--- src/rtl/timer_pkg.sv ---
// timer_pkg: constants and types shared by the timer counter stage.
//   TIMER_WIDTH : default counter / load-data width
//   CNT_UP/DOWN : encoding of the tc_updown direction input
//   CNT_MAX     : all-ones counter value for the default width
//   cnt_op_e    : the single action the counter takes in a given cycle
package timer_pkg;

    localparam int TIMER_WIDTH = 8;

    localparam logic CNT_UP   = 1'b0;
    localparam logic CNT_DOWN = 1'b1;

    localparam logic [TIMER_WIDTH-1:0] CNT_MAX = {TIMER_WIDTH{1'b1}};

    typedef enum logic [1:0] {
        OP_HOLD = 2'd0,
        OP_LOAD = 2'd1,
        OP_UP   = 2'd2,
        OP_DOWN = 2'd3
    } cnt_op_e;

endpackage

--- src/rtl/timer_edge_detect.sv ---
// timer_edge_detect: turns the prescaler's divided-clock level into a
// one-cycle rising-edge indication on the system clock.
//   clk   : system clock
//   rst   : asynchronous, active-high reset
//   level : divided clock from the prescaler (already in clk domain)
//   rise  : combinational, high in the cycle level is 1 and was 0 last cycle
//   tick  : rise registered, one-cycle pulse per detected rising edge
module timer_edge_detect (
    input  logic clk,
    input  logic rst,
    input  logic level,
    output logic rise,
    output logic tick
);

    logic prev;

    // History resets to 1 so a level already high out of reset is not
    // mistaken for a rising edge. It tracks every cycle, enabled or not,
    // so re-enabling the counter never sees a stale edge.
    // NOTE: sequential state uses non-blocking assignments so every flop
    // samples pre-edge values regardless of statement order.
    always_ff @(posedge clk or posedge rst) begin
        if (rst) begin
            prev <= 1'b1;
            tick <= 1'b0;
        end else begin
            prev <= level;
            tick <= rise;
        end
    end

    assign rise = level & ~prev;

endmodule

--- src/rtl/timer_counter.sv ---
// timer_counter: TCNT counter stage of the timer IP.
//   tc_clk     : system clock
//   tc_reset   : asynchronous, active-high reset
//   tc_clk_in  : divided clock level from the prescaler
//   tc_en      : count enable
//   tc_updown  : 0 = count up, 1 = count down
//   tc_load    : level-sensitive load, tc_cnt follows tc_tdr while high
//   tc_tdr     : load value
//   tc_ovf_clr : clear sticky overflow flag
//   tc_udf_clr : clear sticky underflow flag
//   tc_cnt     : counter value
//   tc_ovf     : sticky overflow flag (set on FF..F -> 0 while counting up)
//   tc_udf     : sticky underflow flag (set on 0 -> FF..F while counting down)
//   tc_tick    : registered one-cycle pulse per tc_clk_in rising edge
module timer_counter
    import timer_pkg::*;
#(
    parameter int WIDTH = TIMER_WIDTH
) (
    input  logic             tc_clk,
    input  logic             tc_reset,
    input  logic             tc_clk_in,
    input  logic             tc_en,
    input  logic             tc_updown,
    input  logic             tc_load,
    input  logic [WIDTH-1:0] tc_tdr,
    input  logic             tc_ovf_clr,
    input  logic             tc_udf_clr,
    output logic [WIDTH-1:0] tc_cnt,
    output logic             tc_ovf,
    output logic             tc_udf,
    output logic             tc_tick
);

    localparam logic [WIDTH-1:0] MAX_VAL = {WIDTH{1'b1}};

    logic    rise;
    logic    cnt_ev;
    logic    ovf_set;
    logic    udf_set;
    cnt_op_e op;

    timer_edge_detect u_edge (
        .clk   (tc_clk),
        .rst   (tc_reset),
        .level (tc_clk_in),
        .rise  (rise),
        .tick  (tc_tick)
    );

    // Load outranks counting; a tick arriving during a load is dropped.
    assign cnt_ev = rise & tc_en & ~tc_load;

    // NOTE: every path assigns op, so no latch is inferred here.
    always_comb begin
        op = OP_HOLD;
        if (tc_load) begin
            op = OP_LOAD;
        end else if (cnt_ev) begin
            op = (tc_updown == CNT_DOWN) ? OP_DOWN : OP_UP;
        end
    end

    assign ovf_set = (op == OP_UP)   && (tc_cnt == MAX_VAL);
    assign udf_set = (op == OP_DOWN) && (tc_cnt == '0);

    always_ff @(posedge tc_clk or posedge tc_reset) begin
        if (tc_reset) begin
            tc_cnt <= '0;
            tc_ovf <= 1'b0;
            tc_udf <= 1'b0;
        end else begin
            unique case (op)
                OP_LOAD: tc_cnt <= tc_tdr;
                OP_UP:   tc_cnt <= tc_cnt + WIDTH'(1);
                OP_DOWN: tc_cnt <= tc_cnt - WIDTH'(1);
                default: tc_cnt <= tc_cnt;
            endcase
            // Set beats a same-cycle clear; load leaves the flags alone.
            tc_ovf <= ovf_set | (tc_ovf & ~tc_ovf_clr);
            tc_udf <= udf_set | (tc_udf & ~tc_udf_clr);
        end
    end

endmodule
--- config.mk ---
export PLATFORM = ihp-sg13g2
export DESIGN_NAME = timer_counter
export DESIGN_NICKNAME = d
export VERILOG_FILES = /design/src/rtl/timer_pkg.sv /design/src/rtl/timer_edge_detect.sv /design/src/rtl/timer_counter.sv
export SDC_FILE = /design/constraint.sdc
export NUM_CORES = 1
export LEC_CHECK = 0
export ABC_AREA = 1
export BUFFER_PORTS_ARGS = -buffer_cell sg13g2_buf_2
export CELL_PAD_IN_SITES_DETAIL_PLACEMENT = 2
export CELL_PAD_IN_SITES_GLOBAL_PLACEMENT = 2
export CORE_AREA = 22 22 98 101
export DETAILED_ROUTE_END_ITERATION = 10
export DIE_AREA = 0 0 120 123
export GPL_TIMING_DRIVEN = 0
export PLACE_DENSITY = 0.75
export SLEW_MARGIN = 20
export SYNTH_ARGS = -nofsm -noshare
export SYNTH_HDL_FRONTEND = slang
export SYNTH_SLANG_ARGS = --single-unit
--- constraint.sdc ---
create_clock -name tc_clk -period 1.5 [get_ports tc_clk]
set_input_delay 0.45 -clock tc_clk [delete_from_list [all_inputs] [get_ports tc_clk]]
set_output_delay 0.45 -clock tc_clk [all_outputs]
set_load 0.005 [all_outputs]
==> metrics.yaml, run 1 <==
worst_setup_path:
  cp.required_ps: 1560
  endpoint_kind: "flip-flop"
  crit_type: "in2reg"
  crit_fanout: 8
  crit_path_start_kind: "input pin"
  worstPathArrival_ps: 1540
timing:
  fin_crit_ps: 1485
  timing.fmax_ghz: 0.6734
  finalCritPeriodShare_pct: 99.00
  final_hold_viol_count: 0
  max_slew_margin_pct: 90.14
  rsz0062_at_grt: "yes"
  tightest_slew_ps: 247.3
  tns_ps: 0
  setup_viol: 0
  hold_ws_ps: 295.6
  finClkSkew_ps: 0.9244
  drv_fanout: 0
  maxSlewViolCount: 0
  finalWorstSetupSlack_ps: 15.04
route:
  dr.pass1.iters: 4
  wire_per_inst_microns: 28.44
  drtAntennaViolNets: 0
  wirelength_microns: 4807
  wl_metal4_microns: 10
  wl_metal2_microns: 2625
  wl_metal3_microns: 2170
  viasPerCell: 5.639
  drtIter0Drc: 23
  via_count: 953
  drc: 0
  highest-signal-layer: "Metal4"
grt:
  track_usage_pct: 4.398
  antenna_found_initial: 0
  grt_overflow: 0
  grt_pass1_vias: 1036
  grt_max_degree: 9
  grt_pass1_wl_microns: 7171
cts:
  path_clk_slew_ps: 40
  tritoncts: "done"
  htree_levels: 1
  cts_buffers: 3
  cts.sinks: 12
  cts_hold_buf: 0
  clockRootBuffer: "buf_4"
  clock_path_buffers: 2
  insertion_delay_ps: 170
die:
  die-height_microns: 123
  start_util_pct: 27.44
  dieArea_sq_mm: 0.01476
  tap_cells: 0
  ios: 27
  core-area_sq_mm: 0.005734
  std_cell_rows: 20
  dieWidth_microns: 120
yosys:
  yosysWarnings: 1
  syn-cell-area_sq_mm: 0.001573
  synthMuxAreaShare_pct: 0
  synth_simple_gate_area_share_pct: 34.49
  synthCells: 125
  ys_seq_area_share_pct: 37.37
  synth_comb_area_leader: "simple AND/OR/NAND/NOR gates"
  synth_compound_area_share_pct: 11.76
  ys_seq_elements: 12
  yosys.area_share.xor_xnor_pct: 6.459
  netlist-cell-type-count: 22
  postSynthAreaPerCell_sq_um: 12.58
  syn_nets: 141
placed_design:
  gp_congestion: 0.5140
  numPortBuffers: 25
  dpl.hpwl_microns: 3771
  placed_cells: 157
  dp_slack_ps: -516.1
layout:
  layout-drive-gt1-share_pct: 27.81
  diodes: 0
  final_util_pct: 36.93
  finalNonFillerCells: 169
  fin_nets: 187
  syn_to_final_growth_pct: 34.60
job:
  cap_violations: 0
hold_path:
  min_path_type: "reg2reg"
power_and_ir_drop:
  p_per_area_mw_per_mm2: 375.2
  leakagePower_nw: 230.4
  vdd_drop_max_uv: 3134
status:
  status: "finished, final reports clean"
[logic make-up (layout without fill, tap and decap cells)]
logic type                Yosys count  count (layout)
DFF                                12              12
buffers and inverters              23              67
AOI/OAI and AO/OA                  19              19
and+or+nand+nor                    64              64
xor gates and xnor gates            7               7
[worst max-delay path, cell delays in order]
cell and delay (ps):
buf_8 60, buf_16 70, inv_4 30, nand3_1 80
buf_4 100, buf_16 80, xnor2_1 120, nand2_2 100
buf_1 90, nand2b_1 90, nand3_1 50, nand2_1 50
nand3_1 50, nand2b_1 60, nand2_1 40
[placed cells by master, fill, tap and decap left out, types with 3 or more instances in the layout]
master and instances:
xnor2_1 7, nand2b_1 5, nand2_2 7, buf_2 25
nand3_1 12, nand4_1 3, dfrbpq_1 12, nand2_1 22
buf_16 3, o21ai_1 10, buf_1 14, nor2_1 6
a21oi_1 5, buf_4 4, inv_1 17
[cells in the mapped netlist]
master | number | area, sq um
buf_4 | 1 | 14.52
nand3_1 | 12 | 108.9
nor4_1 | 2 | 21.77
o21ai_1 | 10 | 90.72
inv_1 | 19 | 103.4
nand2_1 | 27 | 196.0
a21oi_1 | 5 | 45.36
buf_1 | 1 | 7.258
a22oi_1 | 2 | 21.70
xnor2_1 | 7 | 101.6
nand2_2 | 2 | 21.77
nor2_1 | 7 | 50.80
a21o_1 | 1 | 12.70
nand3b_1 | 2 | 25.40
nand4_1 | 3 | 32.66
a221oi_1 | 1 | 14.52
buf_8 | 1 | 23.59
inv_2 | 1 | 7.258
nor2b_2 | 1 | 12.70
nor3_1 | 3 | 27.22
nand2b_1 | 5 | 45.36
dfrbpq_1 | 12 | 587.9
[metrics by stage]
| stage | cell area, sq um | total power, mW |
|---|---|---|
| final | 2117 | 0.7944 |
| after global routing | 2117 | 0.8333 |
| after CTS | 1976 | 0.7827 |
| after detailed placement | 1851 | 0.6323 |
| after global placement | 1800 | 0.6194 |
| after floorplan | 1573 | 0.5629 |
[final timing paths]
path,start,endpoint,slack (ps),cells after the start
setup / recovery,tc_load,tc_cnt[5],20,15
min in group asynchronous,tc_reset,tc_udf,650,3
setup reg to reg,u_edge.prev,tc_cnt[5],140,14
hold / removal,tc_ovf,tc_ovf,300,2
max in group asynchronous,tc_reset,tc_cnt[4],700,3
hold reg to reg,tc_ovf,tc_ovf,300,2
[routing by layer]
layer,up-vias,global-route usage [%]
Metal4,0,0
Metal1,509,-
Metal3,4,7.539
Metal2,440,10.33
Metal5,-,0
[repair_timing]
| action | 4_1_cts | 5_1_grt |
|---|---|---|
| pin swaps | 5 | 6 |
| endpoints found under the setup margin | 7 | 4 |
| gates resized for setup | 12 | 10 |
| setup buffers | 4 | 5 |
[where the power goes]
part           switching [mW]  internal, mW  total, mW
clock                  0.0680        0.0736      0.142
combinational          0.0946        0.0827      0.177
sequential             0.0199         0.455      0.475
[final cells by class]
type | instances | area [sq um]
Multi-Input combinational cell | 90 | 865.5
Buffer | 3 | 45.36
Clock buffer | 3 | 43.55
Timing Repair Buffer | 41 | 457.2
Sequential cell | 12 | 587.9
Fill cell | 424 | 3616
Inverter | 20 | 117.9
[flip-flops by register name (all words and copies together), names as in the netlist]
register and flops:
tc_ovf 1, u_edge.prev 1, tc_cnt 8, tc_udf 1, u_edge.tick 1
(Power assumes the default switching activity.)
==> run 2, diff against run 1 <==
Settings changed: REMOVE_ABC_BUFFERS set to 1, SLEW_MARGIN 20 to unset.
==> metrics.yaml, run 2 (same netlist as run 1, synthesis figures left out) <==
worst_setup_path:
  critPathMaxStageDelay_ps: 130  # about the same
  cp.required_ps: 1560  # about the same
  critical-path-slowest-cell: "buf_4"
  path_cells: "buf_2 > buf_8 > inv_4 > nand3_1 > buf_4 > xnor2_1 > buf_1 > nand3_1 > nand2_2 > nand2_2 > nand2_1 > nand2_1 > nand3_1 > nand2_1 > nand2_1"
  critical_path.top_delay_family: "simple AND/OR/NAND/NOR gates"
  crit_type: "in2reg"
  rrSetupSlack_ps: 160  # +20 ps
  r2r-start: "u_edge.prev"
  crit_top_cell: "nand2_1"
  crit_fanout: 7  # -1
  r2r_end: "tc_cnt[7]"
  crit_path_start_kind: "input pin"
  crit_buf_inv: 5  # -1
  endpoint_kind: "flip-flop"
  worstPathArrival_ps: 1540  # about the same
  reg2reg_depth: 14  # unchanged
cts:
  tritoncts: "done"
  htree_levels: 1  # unchanged
  insertion_delay_ps: 170  # about the same
  clock_path_buffers: 2  # unchanged
  path_clk_slew_ps: 40  # about the same
  cts.sinks: 12  # unchanged
  clockRootBuffer: "buf_4"
  cts_buffers: 3  # unchanged
power_and_ir_drop:
  leakagePower_nw: 229.7  # -0.28%
  p_per_area_mw_per_mm2: 378.2  # +0.80%
  vdd_drop_max_uv: 4817  # +54%
timing:
  tns_ps: 0  # unchanged
  finClkSkew_ps: 0.7213  # -0.2031 ps
  tightest_slew_ps: 265.0  # +17.70 ps
  fin_crit_ps: 1478  # -7.391 ps
  drv_fanout: 0  # unchanged
  maxSlewViolCount: 0  # unchanged
  finalCritPeriodShare_pct: 98.50  # -0.49 points
  final_hold_viol_count: 0  # unchanged
  timing.fmax_ghz: 0.6768  # +0.50%
  setup_viol: 0  # unchanged
  max_slew_margin_pct: 89.43  # -0.71 points
  rsz0062_at_grt: "yes"
layout:
  diodes: 0  # unchanged
  regMostFlops: "tc_cnt"
  final_common_cell: "buf_2"
  final_util_pct: 36.36  # -0.57 points
  finalNonFillerCells: 170  # +0.59%
  final_area_sq_mm: 0.002085  # -1.5%
  largest_register_ffs: 8  # unchanged
  final.fill_count: 431  # +1.7%
  syn_to_final_growth_pct: 32.53
  final_cell_mix: "buf_2 (25), nand2_1 (20), inv_1 (18)"
  multiInputGateArea_sq_um: 887.2  # +2.5%
  fin_nets: 188  # +0.53%
  seq_area_sq_um: 587.9  # unchanged
  layout-drive-gt1-share_pct: 29.41  # +1.6 points
die:
  ios: 27  # unchanged
  dieArea_sq_mm: 0.01476  # unchanged
  die-height_microns: 123  # unchanged
  dieWidth_microns: 120  # unchanged
  core-area_sq_mm: 0.005734  # unchanged
  std_cell_rows: 20  # unchanged
  start_util_pct: 27.44  # unchanged
  tap_cells: 0  # unchanged
placed_design:
  numPortBuffers: 26  # +4.0%
  gp_congestion: 0.5051  # -1.7%
  dpl_cell_area_sq_mm: 0.001822  # -1.6%
  placed_cells: 156  # -0.64%
  dpl.hpwl_microns: 3561  # -5.5%
grt:
  grt_overflow: 0  # unchanged
  grt_max_degree: 9  # unchanged
  antenna_found_initial: 0  # unchanged
  grt_pass1_vias: 1045  # +0.87%
  track_usage_pct: 4.246  # -0.15 points
  grt_pass1_wl_microns: 7027  # -2.0%
route:
  drtIter0Drc: 56  # +140%
  drtAntennaViolNets: 0  # unchanged
  wirelength_microns: 4453  # -7.4%
  drc: 0  # unchanged
  wl_metal3_microns: 2007  # -7.5%
  viasPerCell: 5.600  # -0.69%
  dr.pass1.iters: 4  # unchanged
  highest-signal-layer: "Metal4"
  wl_metal4_microns: 35  # +250%
  wire_per_inst_microns: 26.19  # -7.9%
  via_count: 952  # -0.10%
  wl_metal2_microns: 2410  # -8.2%
hold_path:
  whs_path_depth: 2  # unchanged
  hold-path-endpoint: "tc_udf"
  worstHoldStart: "tc_udf"
  min_path_type: "reg2reg"
job:
  cap_violations: 0  # unchanged
status:
  status: "finished, final reports clean"
run 2: power by group:
group	internal (mW)	switching, mW
Clock	0.0737	0.0686
Combinational	0.0791	0.0924
Sequential	0.455	0.0191
Total	0.608	0.180
run 2: worst max path at each step:
stage              start         to  depth (start not counted)
2_1_floorplan  tc_clk_in  tc_cnt[7]                         11
3_3_place_gp     tc_load  tc_cnt[7]                         11
3_5_place_dp     tc_load  tc_cnt[6]                         13
4_1_cts        tc_clk_in  tc_cnt[6]                         13
5_1_grt        tc_clk_in  tc_cnt[4]                         13
6_report         tc_load  tc_cnt[7]                         15
run 2: metrics by stage:
step | setup WS (ps) | hold slack (ps) | power, mW
3_3_place_gp | -650.6 | 278.6 | 0.6162
5_1_grt | -102.3 | 322.7 | 0.8252
2_1_floorplan | -179.2 | 264.2 | 0.5584
3_5_place_dp | -509.9 | 286.9 | 0.6273
6_report | 22.44 | 297.6 | 0.7884
4_1_cts | 1.723 | 306.5 | 0.7799
run 2: layout make-up:
class                      instances  share of cell area, %
clock buffer                       3                  2.089
sequential                        12                  28.20
timing repair buffer              45                  21.58
multi-input combinational         90                  42.56
inverter                          20                  5.570
run 2: layer usage:
layer | GRT usage (%) | vias to the layer above
Metal1 | - | 512
Metal2 | 10.39 | 432
Metal3 | 6.950 | 8
Metal4 | 0 | 0
Metal5 | 0 | -
run 2: what timing repair did:
action / in CTS / in global routing
setup buffers: 6 / 5
pin swaps: 7 / 5
endpoints found under the setup margin: 7 / 4
hold buffers: 0 / 0
gates resized for setup: 12 / 13
run 2: tightest hold or removal path, stage by stage (launching register included):
cell,delay [ps]
dfrbpq_1,180
inv_1,30
o21ai_1,50
